==> src/rtl/arm_pkg.sv <==
// Shared encodings for the ARM execute stage: ALU commands, shift types,
// forwarding selects and the iterative-multiplier state machine.
// Pure declarations; no latency or backpressure of its own.
package arm_pkg;

    localparam logic [3:0] CMD_MOV = 4'b0001;
    localparam logic [3:0] CMD_MVN = 4'b1001;
    localparam logic [3:0] CMD_ADD = 4'b0010;
    localparam logic [3:0] CMD_ADC = 4'b0011;
    localparam logic [3:0] CMD_SUB = 4'b0100;
    localparam logic [3:0] CMD_SBC = 4'b0101;
    localparam logic [3:0] CMD_AND = 4'b0110;
    localparam logic [3:0] CMD_ORR = 4'b0111;
    localparam logic [3:0] CMD_EOR = 4'b1000;
    localparam logic [3:0] CMD_MUL = 4'b1010;

    localparam logic [1:0] SH_LSL = 2'b00;
    localparam logic [1:0] SH_LSR = 2'b01;
    localparam logic [1:0] SH_ASR = 2'b10;
    localparam logic [1:0] SH_ROR = 2'b11;

    localparam logic [1:0] FWD_REG = 2'b00;
    localparam logic [1:0] FWD_MEM = 2'b01;
    localparam logic [1:0] FWD_WB  = 2'b10;

    typedef enum logic [1:0] {
        MUL_IDLE = 2'd0,
        MUL_BUSY = 2'd1,
        MUL_DONE = 2'd2
    } mul_state_t;

    // Code 11 falls back to the register value.
    function automatic logic [31:0] fwd_mux(input logic [1:0] sel, input logic [31:0] reg_val,
                                            input logic [31:0] mem_val, input logic [31:0] wb_val);
        case (sel)
            FWD_MEM: fwd_mux = mem_val;
            FWD_WB:  fwd_mux = wb_val;
            default: fwd_mux = reg_val;
        endcase
    endfunction

endpackage

==> src/rtl/exe_val2_gen.sv <==
// Operand-2 generator: load/store offset, rotated immediate or shifted register.
// Latency: purely combinational.
// Backpressure: none; follows its inputs every cycle.
module exe_val2_gen
    import arm_pkg::*;
(
    input  logic        mem_en,
    input  logic        imm,
    input  logic [11:0] shift_operand,
    input  logic [31:0] val_rm,
    output logic [31:0] val2
);

    logic [31:0] imm_base;
    logic [63:0] imm_dbl;
    logic [63:0] rm_dbl;
    logic [4:0]  imm_rot;
    logic [4:0]  sh_amt;
    logic [1:0]  sh_type;
    logic [31:0] shifted;

    assign imm_base = {24'b0, shift_operand[7:0]};
    assign imm_rot  = {shift_operand[11:8], 1'b0};
    assign imm_dbl  = {imm_base, imm_base} >> imm_rot;
    assign sh_amt   = shift_operand[11:7];
    assign sh_type  = shift_operand[6:5];
    assign rm_dbl   = {val_rm, val_rm} >> sh_amt;

    always_comb begin
        shifted = val_rm;
        case (sh_type)
            SH_LSL:  shifted = val_rm << sh_amt;
            SH_LSR:  shifted = val_rm >> sh_amt;
            SH_ASR:  shifted = $unsigned($signed(val_rm) >>> sh_amt);
            default: shifted = rm_dbl[31:0];
        endcase
    end

    always_comb begin
        if (mem_en)
            val2 = {20'b0, shift_operand};
        else if (imm)
            val2 = imm_dbl[31:0];
        else
            val2 = shifted;
    end

endmodule

==> src/rtl/exe_stage.sv <==
// ARM execute stage: operand-2 generation, ALU/NZCV, branch target, iterative MUL.
// Latency: combinational result; MUL takes 32/MUL_BITS_PER_CYCLE+2 cycles (stall held meanwhile).
// Backpressure: stall holds upstream stages and forces bubbles downstream. Optional EXE_FWD_EN adds forwarding.
module exe_stage
    import arm_pkg::*;
#(
    parameter int DATA_W             = 32,
    parameter int MUL_BITS_PER_CYCLE = 1
) (
    input  logic              clk,
    input  logic              rst,
    input  logic              wb_en_in,
    input  logic              mem_r_en_in,
    input  logic              mem_w_en_in,
    input  logic              b_in,
    input  logic              s_in,
    input  logic [3:0]        exe_cmd_in,
    input  logic [DATA_W-1:0] pc_in,
    input  logic [DATA_W-1:0] val_rn_in,
    input  logic [DATA_W-1:0] val_rm_in,
    input  logic              imm_in,
    input  logic [11:0]       shift_operand_in,
    input  logic [23:0]       signed_imm_24_in,
    input  logic [3:0]        dest_in,
`ifdef EXE_FWD_EN
    input  logic [1:0]        sel_src1,
    input  logic [1:0]        sel_src2,
    input  logic [DATA_W-1:0] mem_fwd_val,
    input  logic [DATA_W-1:0] wb_fwd_val,
`endif
    output logic [DATA_W-1:0] alu_res,
    output logic [DATA_W-1:0] store_val,
    output logic [DATA_W-1:0] br_addr,
    output logic              br_taken,
    output logic [3:0]        status,
    output logic              wb_en_out,
    output logic              mem_r_en_out,
    output logic              mem_w_en_out,
    output logic [3:0]        dest_out,
    output logic              stall
);

    localparam int         MUL_CYCLES = 32 / MUL_BITS_PER_CYCLE;
    localparam logic [5:0] MUL_LAST   = 6'(MUL_CYCLES - 1);

    logic [31:0] rn;
    logic [31:0] rm;
    logic [31:0] val2;
    logic        is_mul;

`ifdef EXE_FWD_EN
    assign rn = fwd_mux(sel_src1, val_rn_in, mem_fwd_val, wb_fwd_val);
    assign rm = fwd_mux(sel_src2, val_rm_in, mem_fwd_val, wb_fwd_val);
`else
    assign rn = val_rn_in;
    assign rm = val_rm_in;
`endif

    exe_val2_gen u_val2 (
        .mem_en        (mem_r_en_in | mem_w_en_in),
        .imm           (imm_in),
        .shift_operand (shift_operand_in),
        .val_rm        (rm),
        .val2          (val2)
    );

    assign is_mul    = (exe_cmd_in == CMD_MUL) && wb_en_in;
    assign store_val = rm;
    assign br_addr   = pc_in + {{6{signed_imm_24_in[23]}}, signed_imm_24_in, 2'b00};
    assign br_taken  = b_in;
    assign dest_out  = dest_in;

    // Multiplier FSM
    mul_state_t  state_q, state_d;
    logic [31:0] acc_q, mcand_q, mplier_q, acc_step;
    logic [5:0]  count_q;

    always_ff @(posedge clk or posedge rst) begin
        if (rst) state_q <= MUL_IDLE;
        else     state_q <= state_d;
    end

    always_comb begin
        state_d = state_q;
        stall   = 1'b0;
        case (state_q)
            MUL_IDLE: begin
                // Async reset must drop stall in the same cycle, even with MUL still presented.
                stall = is_mul && !rst;
                if (is_mul) state_d = MUL_BUSY;
            end
            MUL_BUSY: begin
                stall = 1'b1;
                if (count_q == MUL_LAST) state_d = MUL_DONE;
            end
            default: state_d = MUL_IDLE;
        endcase
    end

    always_comb begin
        acc_step = acc_q;
        for (int i = 0; i < MUL_BITS_PER_CYCLE; i++) begin
            if (mplier_q[i]) acc_step = acc_step + (mcand_q << i);
        end
    end

    always_ff @(posedge clk or posedge rst) begin
        if (rst) begin
            acc_q    <= '0;
            mcand_q  <= '0;
            mplier_q <= '0;
            count_q  <= '0;
        end else if (state_q == MUL_IDLE && is_mul) begin
            acc_q    <= '0;
            mcand_q  <= rn;
            mplier_q <= rm;
            count_q  <= '0;
        end else if (state_q == MUL_BUSY) begin
            acc_q    <= acc_step;
            mcand_q  <= mcand_q << MUL_BITS_PER_CYCLE;
            mplier_q <= mplier_q >> MUL_BITS_PER_CYCLE;
            count_q  <= count_q + 6'd1;
        end
    end

    // ALU and flags. Subtracts use rn + ~val2 + cin so carry-out is NOT borrow.
    logic [31:0] add_b;
    logic        add_cin;
    logic [32:0] sum;
    logic        add_v;
    logic [31:0] res;
    logic        upd_nz, upd_cv;

    always_comb begin
        add_b   = val2;
        add_cin = 1'b0;
        case (exe_cmd_in)
            CMD_ADC: add_cin = status[1];
            CMD_SUB: begin add_b = ~val2; add_cin = 1'b1;      end
            CMD_SBC: begin add_b = ~val2; add_cin = status[1]; end
            default: ;
        endcase
    end

    assign sum   = {1'b0, rn} + {1'b0, add_b} + {32'b0, add_cin};
    assign add_v = (rn[31] == add_b[31]) && (sum[31] != rn[31]);

    always_comb begin
        res    = '0;
        upd_nz = 1'b0;
        upd_cv = 1'b0;
        case (exe_cmd_in)
            CMD_MOV: begin res = val2;       upd_nz = 1'b1; end
            CMD_MVN: begin res = ~val2;      upd_nz = 1'b1; end
            CMD_AND: begin res = rn & val2;  upd_nz = 1'b1; end
            CMD_ORR: begin res = rn | val2;  upd_nz = 1'b1; end
            CMD_EOR: begin res = rn ^ val2;  upd_nz = 1'b1; end
            CMD_ADD, CMD_ADC, CMD_SUB, CMD_SBC: begin
                res    = sum[31:0];
                upd_nz = 1'b1;
                upd_cv = 1'b1;
            end
            CMD_MUL: begin
                if (state_q == MUL_DONE) begin
                    res    = acc_q;
                    upd_nz = 1'b1;
                end
            end
            default: ;
        endcase
    end

    assign alu_res = res;

    always_ff @(posedge clk or posedge rst) begin
        if (rst) begin
            status <= 4'b0;
        end else if (s_in) begin
            if (upd_nz) status[3:2] <= {res[31], res == 32'b0};
            if (upd_cv) status[1:0] <= {sum[32], add_v};
        end
    end

    assign wb_en_out    = wb_en_in    && !stall;
    assign mem_r_en_out = mem_r_en_in && !stall;
    assign mem_w_en_out = mem_w_en_in && !stall;

endmodule

==> config.mk <==
export PLATFORM = ihp-sg13g2
export DESIGN_NAME = exe_stage
export DESIGN_NICKNAME = d
export VERILOG_FILES = /design/src/rtl/arm_pkg.sv /design/src/rtl/exe_val2_gen.sv /design/src/rtl/exe_stage.sv
export SDC_FILE = /design/constraint.sdc
export NUM_CORES = 1
export LEC_CHECK = 0
export BUFFER_PORTS_ARGS = -buffer_cell sg13g2_buf_1
export CORE_ASPECT_RATIO = 2
export CORE_UTILIZATION = 55
export CTS_CLUSTER_DIAMETER = 80
export DETAILED_ROUTE_END_ITERATION = 12
export PLACE_DENSITY = 0.75
export SLEW_MARGIN = 10
export SYNTH_ARGS = -nofsm -noshare
export SYNTH_HDL_FRONTEND = slang
export SYNTH_SLANG_ARGS = --single-unit
==> constraint.sdc <==
create_clock -name clk -period 7.8 [get_ports clk]
set_input_delay 0.78 -clock clk [delete_from_list [all_inputs] [get_ports clk]]
set_output_delay 0.78 -clock clk [all_outputs]
set_load 0.1 [all_outputs]
==> ihp-sg13g2_excerpts/config.mk <==
# Some lines of ihp-sg13g2/config.mk
# A value set with ?= is a default, which the design's own settings replace.
export DONT_USE_CELLS += \
sg13g2_lgcp_1 \
sg13g2_sighold \
sg13g2_slgcp_1 \
sg13g2_dfrbp_2
export CORE_MARGIN ?= 17.5
export PLACE_DENSITY ?= 0.65
export MIN_ROUTING_LAYER    ?= Metal2
export MAX_ROUTING_LAYER    ?= Metal5
==> ihp-sg13g2_excerpts/tech.lef <==
# Some lines of ihp-sg13g2/lef/sg13g2_tech.lef
LAYER Metal1
  TYPE ROUTING ;
  DIRECTION HORIZONTAL ;
  PITCH 0.42 ;
  WIDTH 0.16 ;
END Metal1
LAYER Metal2
  TYPE ROUTING ;
  DIRECTION VERTICAL ;
  PITCH 0.48 ;
  WIDTH 0.20 ;
END Metal2
LAYER Metal3
  TYPE ROUTING ;
  DIRECTION HORIZONTAL ;
  PITCH 0.42 ;
  WIDTH 0.20 ;
END Metal3
LAYER Metal4
  TYPE ROUTING ;
  DIRECTION VERTICAL ;
  PITCH 0.48 ;
  WIDTH 0.20 ;
END Metal4
LAYER Metal5
  TYPE ROUTING ;
  DIRECTION HORIZONTAL ;
  PITCH 0.42 ;
  WIDTH 0.20 ;
END Metal5
# Some lines of ihp-sg13g2/lef/sg13g2_stdcell.lef
SITE CoreSite
  CLASS CORE ;
  SIZE 0.48 BY 3.78 ;
END CoreSite
==> ihp-sg13g2_excerpts/setRC.tcl <==
# Some lines of ihp-sg13g2/setRC.tcl
# kohm/um and pF/um, for estimates until the routed wires are extracted.
set_layer_rc -layer Metal2 -resistance 2.53519E-03 -capacitance 1.69121E-04
set_layer_rc -layer Metal3 -resistance 1.54329E-03 -capacitance 1.82832E-04
set_layer_rc -layer Metal4 -resistance 6.31424E-04 -capacitance 1.66454E-04
set_layer_rc -layer Metal5 -resistance 6.84051E-04 -capacitance 8.57431E-05
set_wire_rc -signal -resistance 2.07259E-03 -capacitance 1.73072E-04
set_wire_rc -clock -resistance 2.48603E-03 -capacitance 1.44812E-04
==> ihp-sg13g2_excerpts/cells.lib <==
/* Excerpt of the cell library that the flow read, with its values unchanged. It holds, for a
   selection of cell families, the type with the most total area after synthesis (run 1). Some cells
   of the worst setup path after synthesis (run 1) are included. Some of that path's arcs have their
   delay table, with only the index points near the path's slews and loads. Where several tables fit
   an arc's edges, the slowest sets its delay; tables that set no delay on this path are left out.
   Everything else is left out. */
/* ihp-sg13g2/lib/sg13g2_stdcell_typ_1p20V_25C.lib */
library (sg13g2_stdcell_typ_1p20V_25C) {
  delay_model : table_lookup;
  capacitive_load_unit (1,pf);
  leakage_power_unit : "1pW";
  time_unit : "1ns";
  voltage_unit : "1V";
  nom_temperature : 25;
  nom_voltage : 1.2;
  operating_conditions (sg13g2_stdcell_typ_1p20V_25C) {
    process : 1;
    temperature : 25;
    voltage : 1.2;
  }
  lu_table_template (TIMING_DELAY_7x7ds1) {
    variable_1 : input_net_transition;
    variable_2 : total_output_net_capacitance;
  }
  cell (sg13g2_a21oi_2) {
    area : 14.5152;
    pin (Y) {
      direction : "output";
      function : "!((A1*A2)+B1)";
      timing () {
        related_pin : "B1";
        timing_sense : negative_unate;
        timing_type : combinational;
        when : "(A1 * !A2)";
        cell_rise (TIMING_DELAY_7x7ds1) {
          index_1 ("0.0186, 0.0966");
          index_2 ("0.001, 0.0468");
          values ( \
            "0.0401992, 0.177198", \
            "0.0660543, 0.212434" \
          );
        }
      }
    }
    pin (A1) {
      direction : "input";
      capacitance : 0.00581304;
    }
    pin (A2) {
      direction : "input";
      capacitance : 0.00608028;
    }
    pin (B1) {
      direction : "input";
      capacitance : 0.00564011;
    }
  }
  cell (sg13g2_buf_4) {
    area : 14.5152;
    pin (X) {
      direction : "output";
      function : "A";
      timing () {
        related_pin : "A";
        timing_sense : positive_unate;
        timing_type : combinational;
        cell_fall (TIMING_DELAY_7x7ds1) {
          index_1 ("0.0186, 0.0966");
          index_2 ("0.001, 0.0936");
          values ( \
            "0.0624446, 0.126646", \
            "0.0998451, 0.165055" \
          );
        }
      }
    }
    pin (A) {
      direction : "input";
      capacitance : 0.00370215;
    }
  }
  cell (sg13g2_dfrbpq_1) {
    area : 48.9888;
    cell_leakage_power : 510.516;
    pin (Q) {
      direction : "output";
      function : "IQ";
    }
    pin (CLK) {
      direction : "input";
      capacitance : 0.00276968;
    }
    pin (D) {
      direction : "input";
      capacitance : 0.00141962;
    }
    pin (RESET_B) {
      direction : "input";
      capacitance : 0.00508666;
    }
    ff (IQ,IQN) {
      clear : "RESET_B'";
      clocked_on : "CLK";
      next_state : "D";
    }
  }
  cell (sg13g2_mux2_1) {
    area : 18.144;
    cell_leakage_power : 246.339;
    pin (X) {
      direction : "output";
      function : "(!S*A0)+(S*A1)";
    }
    pin (A0) {
      direction : "input";
      capacitance : 0.00278055;
    }
    pin (A1) {
      direction : "input";
      capacitance : 0.00288461;
    }
    pin (S) {
      direction : "input";
      capacitance : 0.00505031;
    }
  }
  cell (sg13g2_nand4_1) {
    area : 10.8864;
    pin (Y) {
      direction : "output";
      function : "!(A*B*C*D)";
      timing () {
        related_pin : "B";
        timing_sense : negative_unate;
        timing_type : combinational;
        cell_fall (TIMING_DELAY_7x7ds1) {
          index_1 ("0.0186, 0.0966, 0.174");
          index_2 ("0.039, 0.0648, 0.108");
          values ( \
            "0.371532, 0.573904, 0.912287", \
            "0.404159, 0.607289, 0.945852", \
            "0.435433, 0.638403, 0.97753" \
          );
        }
      }
    }
    pin (A) {
      direction : "input";
      capacitance : 0.00287103;
    }
    pin (B) {
      direction : "input";
      capacitance : 0.00301034;
    }
    pin (C) {
      direction : "input";
      capacitance : 0.00302907;
    }
    pin (D) {
      direction : "input";
      capacitance : 0.00299934;
    }
  }
  cell (sg13g2_o21ai_1) {
    area : 9.072;
    cell_leakage_power : 126.64;
    pin (Y) {
      direction : "output";
      function : "!((A1+A2)*B1)";
    }
    pin (A1) {
      direction : "input";
      capacitance : 0.00337155;
    }
    pin (A2) {
      direction : "input";
      capacitance : 0.0033406;
    }
    pin (B1) {
      direction : "input";
      capacitance : 0.00320963;
    }
  }
  cell (sg13g2_or4_1) {
    area : 14.5152;
    pin (X) {
      direction : "output";
      function : "(A+B+C+D)";
      timing () {
        related_pin : "B";
        timing_sense : positive_unate;
        timing_type : combinational;
        cell_fall (TIMING_DELAY_7x7ds1) {
          index_1 ("0.0186, 0.0966");
          index_2 ("0.001, 0.0234, 0.039");
          values ( \
            "0.181325, 0.268258, 0.309495", \
            "0.207851, 0.294941, 0.336359" \
          );
        }
      }
    }
    pin (A) {
      direction : "input";
      capacitance : 0.00258785;
    }
    pin (B) {
      direction : "input";
      capacitance : 0.00249715;
    }
    pin (C) {
      direction : "input";
      capacitance : 0.00246439;
    }
    pin (D) {
      direction : "input";
      capacitance : 0.00238229;
    }
  }
}
# Word-level counts from Yosys, hierarchy flattened
# Cells that the tools add are included.
dict set report totals {
  reg_bits 108
  in_bits 148
  out_inout_bits 109
}
dict set report classes {
  add_sub_neg 5
  eq_ne 19
  shift 5
  mux 23
  bitwise_logic 5
  n_reduce_logical 22
}
# operator count
set ops {}
lappend ops {{$mux 32} 11}
lappend ops {{$pmux 32 s7} 1}
lappend ops {{$pmux 32 s3} 1}
lappend ops {{$add 32x32->32} 2}
lappend ops {{$shr 64x5->32} 1}
lappend ops {{$shr 40x5->32} 1}
lappend ops {{$add 32x32->33} 1}
lappend ops {{$add 33x1->33} 1}
lappend ops {{$and 32x32->32} 1}
lappend ops {{$logic_not 32->1} 1}
lappend ops {{$not 32->32} 1}
lappend ops {{$or 32x32->32} 1}
lappend ops {{$shl 32x5->32} 1}
lappend ops {{$shr 32x5->32} 1}
lappend ops {{$sshr 32x5->32} 1}
lappend ops {{$xor 32x32->32} 1}
lappend ops {{$eq 4x3->1 const B} 4}
lappend ops {{$eq 4x4->1 const B} 3}
lappend ops {{$mux 6} 2}
lappend ops {{$reduce_or 9->1} 1}
lappend ops {{$eq 4x2->1 const B} 2}
lappend ops {{$reduce_and 2->1} 4}
lappend ops {{$logic_and 1x1->1} 7}
lappend ops {{$add 6x1->6 const B} 1}
lappend ops {{17 further kinds} 28}

# Depth between registers and ports, before layout
# Gate-level depths: netlist (run 1).
dict set report depth {
  ltp_word 10
  ltp_mapped 29
}

# Hierarchy
# From an unflattened synthesis (run 1), not the netlist that was laid out.
dict set report unflattened {
  cells_unflattened 2968
  area_unflattened_um2 35394.2
}
# mod n_inst cells_each area_per_inst_um2 seq_area_each_um2
set by_module_without_submodules {}
lappend by_module_without_submodules {exe_stage 1 2123 24509.3 5290.8}
lappend by_module_without_submodules {exe_val2_gen 1 845 10884.9 0.0}

# Least setup slack after synthesis (run 1)
# OpenSTA, ideal clock, no wires.
dict set report synth_timing {
  path_kind {input to output}
  startpoint {input shift_operand_in[7]}
  endpoint {output alu_res[31]}
  t_arrival_ns 4.492
  t_required_ns 7.020
  setup_slack_ns 2.528
  cell_stages 26
  path_cell_list {buf_16 buf_16 buf_16 mux4_1 mux2_1 mux2_1 a21o_1 a221oi_1 buf_2 nor3_1 or4_1 a221oi_1 or3_1 buf_8 nand3_1 buf_4 a21oi_2 o21ai_1 buf_4 a21o_1 buf_8 a21oi_2 nor4_2 or4_1 o21ai_1 nand4_1}
}
dict set report synth_between {
  elab_chain_cells 9
  elab_cells_between_ends 16
  classes_between {add/sub: 2; shift: 5; mux: 5; bitwise: 4}
}
# item line_no
set synth_lines {}
lappend synth_lines {{start: declaration} exe_stage.sv:22} ;# input logic [11:0] shift_operand_in,
lappend synth_lines {{$shr 64x5->32 (tied with other cells)} exe_val2_gen.sv:27} ;# assign rm_dbl = {val_rm, val_rm} >> sh_amt;
lappend synth_lines {{$pmux 32 s3} exe_val2_gen.sv:31} ;# case (sh_type)
lappend synth_lines {{$mux 32} exe_val2_gen.sv:42} ;# else if (imm)
lappend synth_lines {{$mux 32 (*)} exe_val2_gen.sv:40} ;# if (mem_en)
lappend synth_lines {{$not 32->32} {exe_stage.sv:139, exe_stage.sv:140, exe_stage.sv:154}}
lappend synth_lines {{$mux 32} -}
lappend synth_lines {{$add 32x32->33} exe_stage.sv:145} ;# assign sum = {1'b0, rn} + {1'b0, add_b} + {32'b0, add_cin};
lappend synth_lines {{$add 33x1->33} exe_stage.sv:145}
lappend synth_lines {{$pmux 32 s7 (*)} exe_stage.sv:152} ;# case (exe_cmd_in)
lappend synth_lines {{end: declaration} exe_stage.sv:31} ;# output logic [DATA_W-1:0] alu_res,
# Every way passes the cells marked *; elsewhere a longest branch is shown, timed or not.

# Final worst setup path (run 1)
# Ends and elaborated chain as after synthesis.

# Cells and area after synthesis (run 1), for the excerpt's cell types
# cell count total_area_um2
set synth_cells_by_type {}
lappend synth_cells_by_type {dfrbpq_1 108 5290.8}
lappend synth_cells_by_type {o21ai_1 333 3021.0}
lappend synth_cells_by_type {mux2_1 165 2993.8}
lappend synth_cells_by_type {nand4_1 34 370.1}
lappend synth_cells_by_type {buf_4 25 362.9}
lappend synth_cells_by_type {or4_1 12 174.2}
lappend synth_cells_by_type {a21oi_2 5 72.6}
lappend synth_cells_by_type {{other types (31)} 2084 21583.5}
lappend synth_cells_by_type {{all cells} 2766 33868.8}

# Worst setup path after synthesis (run 1), arc by arc
# OpenSTA, ideal clock, no wires.
dict set report synth_launch {
  path_kind {input to output}
  input_arrival_ns 0.7800
}
# cell pins edge_in_out in_slew_ns fanout load_cap_pF arc_delay_ns
set synth_path_arcs {}
lappend synth_path_arcs {buf_16 {A -> X} {rise -> rise} 0.0000 5 0.0536 0.0574}
lappend synth_path_arcs {buf_16 {A -> X} {rise -> rise} 0.0264 10 0.0941 0.0782}
lappend synth_path_arcs {buf_16 {A -> X} {rise -> rise} 0.0374 10 0.0705 0.0789}
lappend synth_path_arcs {mux4_1 {S0 -> X} {rise -> fall} 0.0321 3 0.0083 0.2281}
lappend synth_path_arcs {mux2_1 {A0 -> X} {fall -> fall} 0.0548 2 0.0057 0.1275}
lappend synth_path_arcs {mux2_1 {A1 -> X} {fall -> fall} 0.0435 1 0.0028 0.1130}
lappend synth_path_arcs {a21o_1 {A2 -> X} {fall -> fall} 0.0351 1 0.0029 0.1127}
lappend synth_path_arcs {a221oi_1 {B1 -> Y} {fall -> rise} 0.0279 1 0.0027 0.1135}
lappend synth_path_arcs {buf_2 {A -> X} {rise -> rise} 0.1043 5 0.0160 0.1193}
lappend synth_path_arcs {nor3_1 {C -> Y} {rise -> fall} 0.0471 1 0.0025 0.0362}
lappend synth_path_arcs {or4_1 {B -> X} {fall -> fall} 0.0425 2 0.0058 0.2082}
lappend synth_path_arcs {a221oi_1 {A2 -> Y} {fall -> rise} 0.0511 2 0.0055 0.1718}
lappend synth_path_arcs {{[2 not listed]} - - - - - -}
lappend synth_path_arcs {nand3_1 {C -> Y} {rise -> fall} 0.0269 1 0.0036 0.0753}
lappend synth_path_arcs {buf_4 {A -> X} {fall -> fall} 0.0708 4 0.0149 0.0972}
lappend synth_path_arcs {a21oi_2 {A1 -> Y} {fall -> rise} 0.0282 3 0.0091 0.0699}
lappend synth_path_arcs {o21ai_1 {A1 -> Y} {rise -> fall} 0.0684 1 0.0036 0.0749}
lappend synth_path_arcs {buf_4 {A -> X} {fall -> fall} 0.0460 6 0.0198 0.0886}
lappend synth_path_arcs {a21o_1 {A1 -> X} {fall -> fall} 0.0309 1 0.0084 0.1179}
lappend synth_path_arcs {buf_8 {A -> X} {fall -> fall} 0.0433 6 0.0255 0.0835}
lappend synth_path_arcs {a21oi_2 {B1 -> Y} {fall -> rise} 0.0259 6 0.0256 0.1166}
lappend synth_path_arcs {nor4_2 {A -> Y} {rise -> fall} 0.1335 2 0.0084 0.0840}
lappend synth_path_arcs {or4_1 {A -> X} {fall -> fall} 0.0550 2 0.0066 0.2201}
lappend synth_path_arcs {o21ai_1 {A1 -> Y} {fall -> rise} 0.0535 1 0.0031 0.0945}
lappend synth_path_arcs {nand4_1 {B -> Y} {rise -> fall} 0.0719 3 0.1060 0.9197}
dict set report synth_capture {
  t_arrival_ns 4.4916
  t_required_ns 7.0200
  setup_slack_ns 2.5284
}

==> results of run 1 <==
## layout by cell type (no fill, tap or decap)
cell and instances:
and4_1 4, a221oi_1 63, mux2_2 8, a21o_1 53
buf_16 17, nor2b_1 26, dfrbpq_1 108, nor4_2 8
nand2b_1 46, or2_1 54, nor3_1 53, a21oi_2 5
mux2_1 165, xor2_1 35, or4_1 12, a21oi_1 168
and3_1 31, nand2_1 252, buf_1 506, nor2_1 185
nand3_1 101, or3_1 34, inv_1 115, inv_2 4
xnor2_1 123, mux4_1 59, nor3_2 1, a22oi_1 112
and2_1 75, nand4_1 34, nand3b_1 19, o21ai_1 333
nor4_1 33, nor2_2 4, and3_2 1
## final timing paths
kind	cells after the start	slack, ns	start	to
max in group asynchronous	7	5.57	rst	mcand_q[15]
worst min register to register	2	0.30	mplier_q[7]	mplier_q[7]
min in group asynchronous	2	0.93	rst	mplier_q[27]
worst max register to register	18	3.96	status[1]	status[2]
worst min-delay path	2	0.30	mplier_q[7]	mplier_q[7]
worst max-delay path	25	1.12	shift_operand_in[7]	alu_res[31]
## stage by stage
stage          cells  total power, mW
6_report        2847            3.120
5_1_grt         2847            3.282
4_1_cts         2847            3.103
3_5_place_dp    2826            2.598
3_3_place_gp    2826            2.552
2_1_floorplan   2766            2.337
## report_power, final
part           internal (mW)  switching (mW)
clock network          0.316           0.180
registers               1.05           0.151
logic                  0.481           0.941
total                   1.85            1.27
## critical path, delay by kind of cell
kind / cells / cell delay (ns)
AND/OR/NAND/NOR: 9 / 1.37
multiplexers: 3 / 0.56
AO/OA/AOI/OAI: 7 / 1.66
buffers and inverters: 6 / 1.52
## cell type report
cell class,instances,area share
Multi-Input combinational cell,2097,0.6960
Clock buffer,17,0.02256
Sequential cell,108,0.1548
Inverter,115,0.01853
Timing Repair Buffer,506,0.1075
Clock inverter,4,0.0006371
## flip-flops by register name, summed over array words and instances (netlist names)
signal / count
state_q: 2
mplier_q: 32
count_q: 6
status: 4
mcand_q: 32
acc_q: 32
## metal layers
layer	wire length, um	share of wire	vias up	GRT usage
Metal2	45300	0.47	9843	0.4072
Metal3	32220	0.33	1706	0.1710
Metal4	18700	0.19	66	0.07098
Metal5	211	0.0022	-	0
Metal1	-	-	9881	-
## kinds of logic (layout without fill, tap and decap cells)
family / Yosys count / in the layout / synth area share
AND/OR/NAND/NOR: 973 / 973 / 0.2559
AO/OA/AOI/OAI: 734 / 734 / 0.2191
flip-flops: 108 / 108 / 0.1562
buffers and inverters: 561 / 642 / 0.1416
XOR/XNOR: 158 / 158 / 0.06771
multiplexers: 232 / 232 / 0.1595
==> summary.md, run 1 <==
| Metric | Value |
|---|---|
| DRC viols | 0 |
| Iteration count of the initial detailed-routing pass | 5 |
| Achievable Freq | 149.7 MHz |
| Total negative setup slack | 0 ns |
| CTS HTree Levels | 4 |
| Port bufs | 242 |
| Tap cells | 0 |
| Fin crit share | 0.8566 |
| WL/cell | 33.87 um |
| Max stage delay on crit path | 0.38 ns |
| Vias in the first global route | 19484 |
| Hold buffer count at cts | 0 |
| RSZ-0062 raised after global routing | no |
| Initial antenna violation count | 0 |
| Fill cells | 3626 |
| Yosys reg bits | 108 |
| Maximum VDD drop | 1.821 mV |
| Crit start category | input pin |
| Mapped Cells | 2766 |
| Syn Area/Cell | 12.25 sq um |
| Max-fanout violation count | 1 |
| Multi-input gate area | 23790 sq um |
| CTS Root Cell | buf_16 |
| Fraction of layout cells with a size suffix above 1 | 0.01686 |
| Utilization after layout | 0.5609 |
| Outcome | finished with violations |
| Pre-CTS setup slack | 1.292 ns |
| Largest net degree at the start of global routing | 17 |
| Crit path top cell by count | buf_1 |
| Final hold violations | 0 |
| Core area | 60930 sq um |
| Setup Viol. Count Final | 0 |
| GRT Overall Usage | 0.1534 |
| Antenna diodes | 0 |
| Placer Congestion | 0.6838 |
| Clk slew on worst S/H paths | 0.03 ns |
| Cts repair resizes | 0 |
| Count of pins over their slew limit | 0 |
| Hpwl dp | 82150 um |
| CTS Sinks | 108 |
| Post-Syn Nets | 2914 |
| CTS tree | done |
| Total number of vias | 21496 |
| Number of buffers created by CTS | 17 |
| Setup repair bufs after CTS | 0 |
| Pwr Density | 91.28 nW/um^2 |
| Row cnt | 92 |
| Seq/Total Area, Yosys | 0.1562 |
| Unique masters post-synth | 38 |
| Area leader, netlist | dfrbpq_1 |
| Overflow left after global routing | 0 |
| First-pass GRT wire length | 142200 um |
| Least-Margin Pin Slew | 0.6907 ns |
| Die ar. | 81240 sq um |
| Drt total wl | 96430 um |
| Required @ worst endpoint | 7.02 ns |
| Worst path arrival time | 5.90 ns |
| Synthesized cell area | 33870 sq um |
| Ports | 257 |
| Most frequent cell after synthesis | o21ai_1 |
| Slew Limit Headroom | 0.7245 |
| ANT nets after route | 0 |
| Violated checks | max-fanout violations |
| # nets final | 2993 |
| Slowest-stage cell, CP | o21ai_1 |
| Area after DPL | 33380 sq um |
| Setup CP Type | in -> out |
| Worst clock skew | 0.02823 ns |
| Worst Hold Class | reg -> reg |
| Synth-to-Final Area Change | 0.8944% |
| Final WS setup | 1.118 ns |
| Critical path peak fanout | 8 |
| P_leak | 1803 nW |
| Height of the die | 386.0 um |
| Initial DRC count | 2590 |
| Initial Util | 0.5560 |
| Via-to-Cell Ratio | 7.550 |
| Top cells by instance count after synthesis | o21ai_1, buf_1, nand2_1, nor2_1, a21oi_1 |
| Clock latency on the worst-skew pair | 0.24 ns |
| Prevailing post-synth register cell | dfrbpq_1 |
| Synth area leaders | dfrbpq_1, o21ai_1, mux2_1, buf_1, mux4_1 |
| Max_cap viols | 0 |
| Final instance area | 34180 sq um |
| Clk buf depth | 2 |
| Post-route minimum period | 6.682 ns |
| DIE WIDTH | 210.5 um |
| CP endpoint kind | primary output |
| Ys Warns | 1 |
| Synth top area share | 0.1562 |
| Register area | 5291 sq um |
| Hold_ws | 0.3023 ns |
No activity file was read; power rests on OpenSTA's default activity.
==> run 2, diff against run 1 <==
Settings changed: CORE_ASPECT_RATIO 2 to 1.75.
==> summary.md, run 2 (synthesis results as in run 1) <==
| Metric | Value |
|---|---|
| Final hold violations | 0 |
| Tot Pwr | 3.138 mW |
| Worst clock skew | 0.007131 ns |
| Vias in the first global route | 19979 |
| Placer Congestion | 0.8054 |
| RSZ-0062 raised after global routing | no |
| DRC viols | 0 |
| Drt total wl | 98620 um |
| CTS HTree Levels | 4 |
| Crit path buf inv count | 7 |
| Commonest non-fill, non-tap cells in the layout | buf_1, o21ai_1, nand2_1 |
| Die ar. | 80870 sq um |
| Max_cap viols | 0 |
| Fin crit share | 0.8511 |
| Outcome | finished with violations |
| Non-filler instance count after layout | 2850 |
| GRT Overall Usage | 0.1561 |
| Initial DRC count | 2415 |
| Crit start category | input pin |
| Cts repair resizes | 0 |
| Initial Util | 0.5566 |
| Hold buffer count at cts | 0 |
| Slew Limit Headroom | 0.7428 |
| Biggest regs | acc_q: 32 flops, mcand_q: 32 flops, mplier_q: 32 flops |
| Overflow left after global routing | 0 |
| Utilization after layout | 0.5621 |
| Least-Margin Pin Slew | 0.6448 ns |
| Iteration count of the initial detailed-routing pass | 5 |
| Initial antenna violation count | 0 |
| Setup Viol. Count Final | 0 |
| Row cnt | 86 |
| CTS Sinks | 108 |
| CP endpoint kind | primary output |
| P_leak | 1800 nW |
| Synth-to-Final Area Change | 0.9803% |
| Slowest-stage cell, CP | a221oi_1 |
| # nets final | 2996 |
| Area after DPL | 33410 sq um |
| Final instance area | 34210 sq um |
| CTS tree | done |
| Pwr Density | 91.75 nW/um^2 |
| Tap cells | 0 |
| Core area | 60860 sq um |
| Antenna diodes | 0 |
| Maximum VDD drop | 2.440 mV |
| First-pass GRT wire length | 145400 um |
| Fraction of layout cells with a size suffix above 1 | 0.01719 |
| Worst Hold Class | reg -> reg |
| DIE WIDTH | 222.6 um |
| CTS Root Cell | buf_16 |
| Setup repair bufs after CTS | 0 |
| Max-fanout violation count | 1 |
| Achievable Freq | 150.6 MHz |
| Setup CP Type | in -> out |
| Worst path top cell family by delay | buffers and inverters |
| Most common cell after layout, fill and taps aside | buf_1 |
| Hpwl dp | 83780 um |
| Height of the die | 363.3 um |
| Critical path peak fanout | 8 |
| Total negative setup slack | 0 ns |
| Worst path arrival time | 5.86 ns |
| Placed insts | 2829 |
| Via-to-Cell Ratio | 7.666 |
| Count of pins over their slew limit | 0 |
| Crit path top cell by count | buf_1 |
| Final WS setup | 1.161 ns |
| Total number of vias | 21849 |
| Wire length on Metal3 | 34860 um |
| Clock latency on the worst-skew pair | 0.23 ns |
| Post-route minimum period | 6.639 ns |
| Clk slew on worst S/H paths | 0.03 ns |
| Violated checks | max-fanout violations |
| Metal2 Routed Length | 44870 um |
| Ports | 257 |
| Port bufs | 242 |
| Largest net degree at the start of global routing | 17 |
| Required @ worst endpoint | 7.02 ns |
| Clk buf depth | 2 |
| Max stage delay on crit path | 0.40 ns |
| ANT nets after route | 0 |
| Hold_ws | 0.2926 ns |
| Pre-CTS setup slack | 1.240 ns |
| Metal4 WL post-DR | 18670 um |
| Number of buffers created by CTS | 17 |
| Fill cells | 3597 |
| WL/cell | 34.60 um |
## run 2: where the power goes
| part | switching, mW | internal [mW] | total (mW) |
|---|---|---|---|
| logic | 0.959 | 0.482 | 1.44 |
| clock network | 0.179 | 0.316 | 0.497 |
| registers | 0.153 | 1.05 | 1.20 |
| total | 1.29 | 1.85 | 3.14 |
## run 2: final timing paths
| path | start | endpoint | slack, ns | depth (start not counted) |
|---|---|---|---|---|
| hold / removal | status[2] | status[2] | 0.29 | 2 |
| setup / recovery | shift_operand_in[9] | alu_res[31] | 1.16 | 25 |
| hold reg to reg | status[2] | status[2] | 0.29 | 2 |
| min in group asynchronous | rst | mplier_q[31] | 1.01 | 3 |
| max in group asynchronous | rst | acc_q[6] | 5.50 | 8 |
| setup reg to reg | acc_q[7] | acc_q[30] | 4.00 | 20 |
## run 2: layer usage
layer,vias to the layer above,global-route usage,part of all wire
Metal1,9889,-,-
Metal5,-,0,0.0022
Metal2,10083,0.3913,0.45
Metal3,1791,0.1901,0.35
Metal4,86,0.06741,0.19
## run 2: tightest hold or removal path: cells and delay by family, from the launching register on
| family | cells | cell delay [ns] |
|---|---|---|
| compound gates | 1 | 0.04 |
| flops | 1 | 0.18 |
| simple gates | 1 | 0.04 |
## run 2: final cells by class
type,instances,area [sq um],area share
clock buffer,17,771.1,0.02254
clock inverter,4,21.77,0.0006365
inverter,115,633.2,0.01851
multi-input combinational,2097,23790,0.6954
sequential,108,5291,0.1547
timing repair buffer,509,3701,0.1082
==> run 3, diff against run 2 <==
Settings changed: BUFFER_PORTS_ARGS -buffer_cell sg13g2_buf_1 to default, DONT_BUFFER_PORTS from default to 1, PLACE_DENSITY 0.75 to 0.7.
==> summary.md, run 3 (synthesis results as in run 1) <==
| Metric | Value |
|---|---|
| Outcome | finished with violations |
| Violated checks | max-fanout violations |
| CP cell instances | inv_2, buf_1, buf_1, buf_1, buf_1, mux4_1, nand2b_1, nand4_1, o21ai_1, xnor2_1, a21oi_1, or4_1, a221oi_1, or3_1, nand3_1, a21oi_2, o21ai_1, a21o_1, a21oi_2, nor4_2, nor4_2, nand4_1, nand4_1, buf_1 |
| Non-filler instance count after layout | 2506 |
| Placed insts | 2485 |
| Worst path arrival time | 5.27 ns |
| Setup repair bufs after CTS | 0 |
| Final hold violations | 0 |
| Critical path peak fanout | 65 |
| Via-to-Cell Ratio | 8.072 |
| # nets final | 2652 |
| Worst Hold Class | reg -> reg |
| Initial antenna violation count | 0 |
| Total negative setup slack | 0 ns |
| First-pass GRT wire length | 139200 um |
| Core area | 60860 sq um |
| Most common cell after layout, fill and taps aside | o21ai_1 |
| Largest net degree at the start of global routing | 96 |
| Clk buf depth | 2 |
| RSZ-0062 raised after global routing | no |
| Slowest-stage cell, CP | buf_1 |
| Multi-input gate area | 23790 sq um |
| Wire length on Metal3 | 34370 um |
| Max_cap viols | 0 |
| DIE WIDTH | 222.6 um |
| Total number of vias | 20229 |
| Max-fanout violation count | 1 |
| R2R setup slack | 3.18 ns |
| Count of pins over their slew limit | 0 |
| Cts repair resizes | 0 |
| Area after DPL | 30910 sq um |
| Fin crit share | 0.7756 |
| Hpwl dp | 78050 um |
| Register area | 5291 sq um |
| Biggest regs | acc_q: 32 flops, mcand_q: 32 flops, mplier_q: 32 flops |
| Min-delay src | count_q[3] |
| ANT nets after route | 0 |
| Row cnt | 86 |
| Clock latency on the worst-skew pair | 0.24 ns |
| Ports | 257 |
| WHS Endpoint | count_q[3] |
| Height of the die | 363.3 um |
| Synth-to-Final Area Change | -6.412% |
| Initial Util | 0.5566 |
| Pre-CTS setup slack | 1.778 ns |
| Maximum VDD drop | 1.593 mV |
| Port bufs | 0 |
| CP Launch Point | shift_operand_in[8] |
| Achievable Freq | 165.3 MHz |
| Crit start category | input pin |
| WL/cell | 38.06 um |
| Placer Congestion | 0.6922 |
| Setup Viol. Count Final | 0 |
| Vias in the first global route | 18408 |
| Antenna diodes | 0 |
| Reg2reg end | status[2] |
| CTS HTree Levels | 4 |
| Setup CP Type | in -> out |
| Least-Margin Pin Slew | 1.279 ns |
| DRC viols | 0 |
| Worst hold path depth | 2 |
| Final instance area | 31700 sq um |
| Metal4 WL post-DR | 17810 um |
| Metal2 Routed Length | 42860 um |
| Required @ worst endpoint | 7.02 ns |
| CTS Sinks | 108 |
| Number of buffers created by CTS | 17 |
| Max stage delay on crit path | 0.38 ns |
| Hold_ws | 0.2979 ns |
| Overflow left after global routing | 0 |
| Crit path top cell by count | buf_1 |
| Slew Limit Headroom | 0.4898 |
| Clk slew on worst S/H paths | 0.03 ns |
| Iteration count of the initial detailed-routing pass | 9 |
| P_leak | 1949 nW |
| Post-route minimum period | 6.050 ns |
| Worst clock skew | 0.009947 ns |
| Die ar. | 80870 sq um |
| Tot Pwr | 3.002 mW |
| Worst flop-to-flop path startpoint | status[1] |
| Commonest non-fill, non-tap cells in the layout | o21ai_1, nand2_1, nor2_1 |
| Final WS setup | 1.750 ns |
| GRT Overall Usage | 0.1514 |
| Utilization after layout | 0.5209 |
| CTS Root Cell | buf_16 |
| CTS tree | done |
| Tap cells | 0 |
| Fraction of layout cells with a size suffix above 1 | 0.01915 |
| Fill cells | 3632 |
| Pwr Density | 94.70 nW/um^2 |
| CP endpoint kind | primary output |
| Drt total wl | 95390 um |
| Hold buffer count at cts | 0 |
| Initial DRC count | 2325 |
| Worst R2R Path Depth | 18 |
[run 3: cell types whose count changed in the layout (fill, tap and decap cells not counted), sizes merged]
| cell | delta |
|---|---|
| buf | -344 |
[run 3: worst max-delay path, delay by kind of cell]
kind / cells / cell delay [ns]
buffers and inverters: 6 / 1.26
multiplexers: 1 / 0.17
AND/OR/NAND/NOR: 9 / 1.42
XOR/XNOR: 1 / 0.25
AO/OA/AOI/OAI: 7 / 1.37
[run 3: layout make-up]
| class | instances | area share |
|---|---|---|
| multi-input combinational | 2097 | 0.7503 |
| clock buffer | 17 | 0.02432 |
| inverter | 115 | 0.01997 |
| clock inverter | 4 | 0.0006868 |
| timing repair buffer | 165 | 0.03777 |
| sequential | 108 | 0.1669 |
[run 3: worst max path at each step]
stage                        to  slack [ns]  cells after the start
floorplan           alu_res[31]        2.53                     26
global placement    alu_res[31]        1.91                     23
detailed placement  alu_res[31]        1.78                     23
CTS                 alu_res[31]        1.77                     23
global route        alu_res[31]        1.33                     23
finish              alu_res[31]        1.75                     24
[run 3: metal layers]
| metal | vias up | share of wire | global-route usage |
|---|---|---|---|
| Metal2 | 9372 | 0.45 | 0.3738 |
| Metal3 | 1573 | 0.36 | 0.1895 |
| Metal4 | 102 | 0.19 | 0.06473 |
| Metal5 | - | 0.0035 | 0 |
| Metal1 | 9182 | - | - |
[run 3: power breakdown]
| part | total (mW) | switching (mW) | internal (mW) |
|---|---|---|---|
| Clock | 0.509 | 0.191 | 0.317 |
| Combinational | 1.28 | 0.838 | 0.445 |
| Sequential | 1.21 | 0.162 | 1.05 |
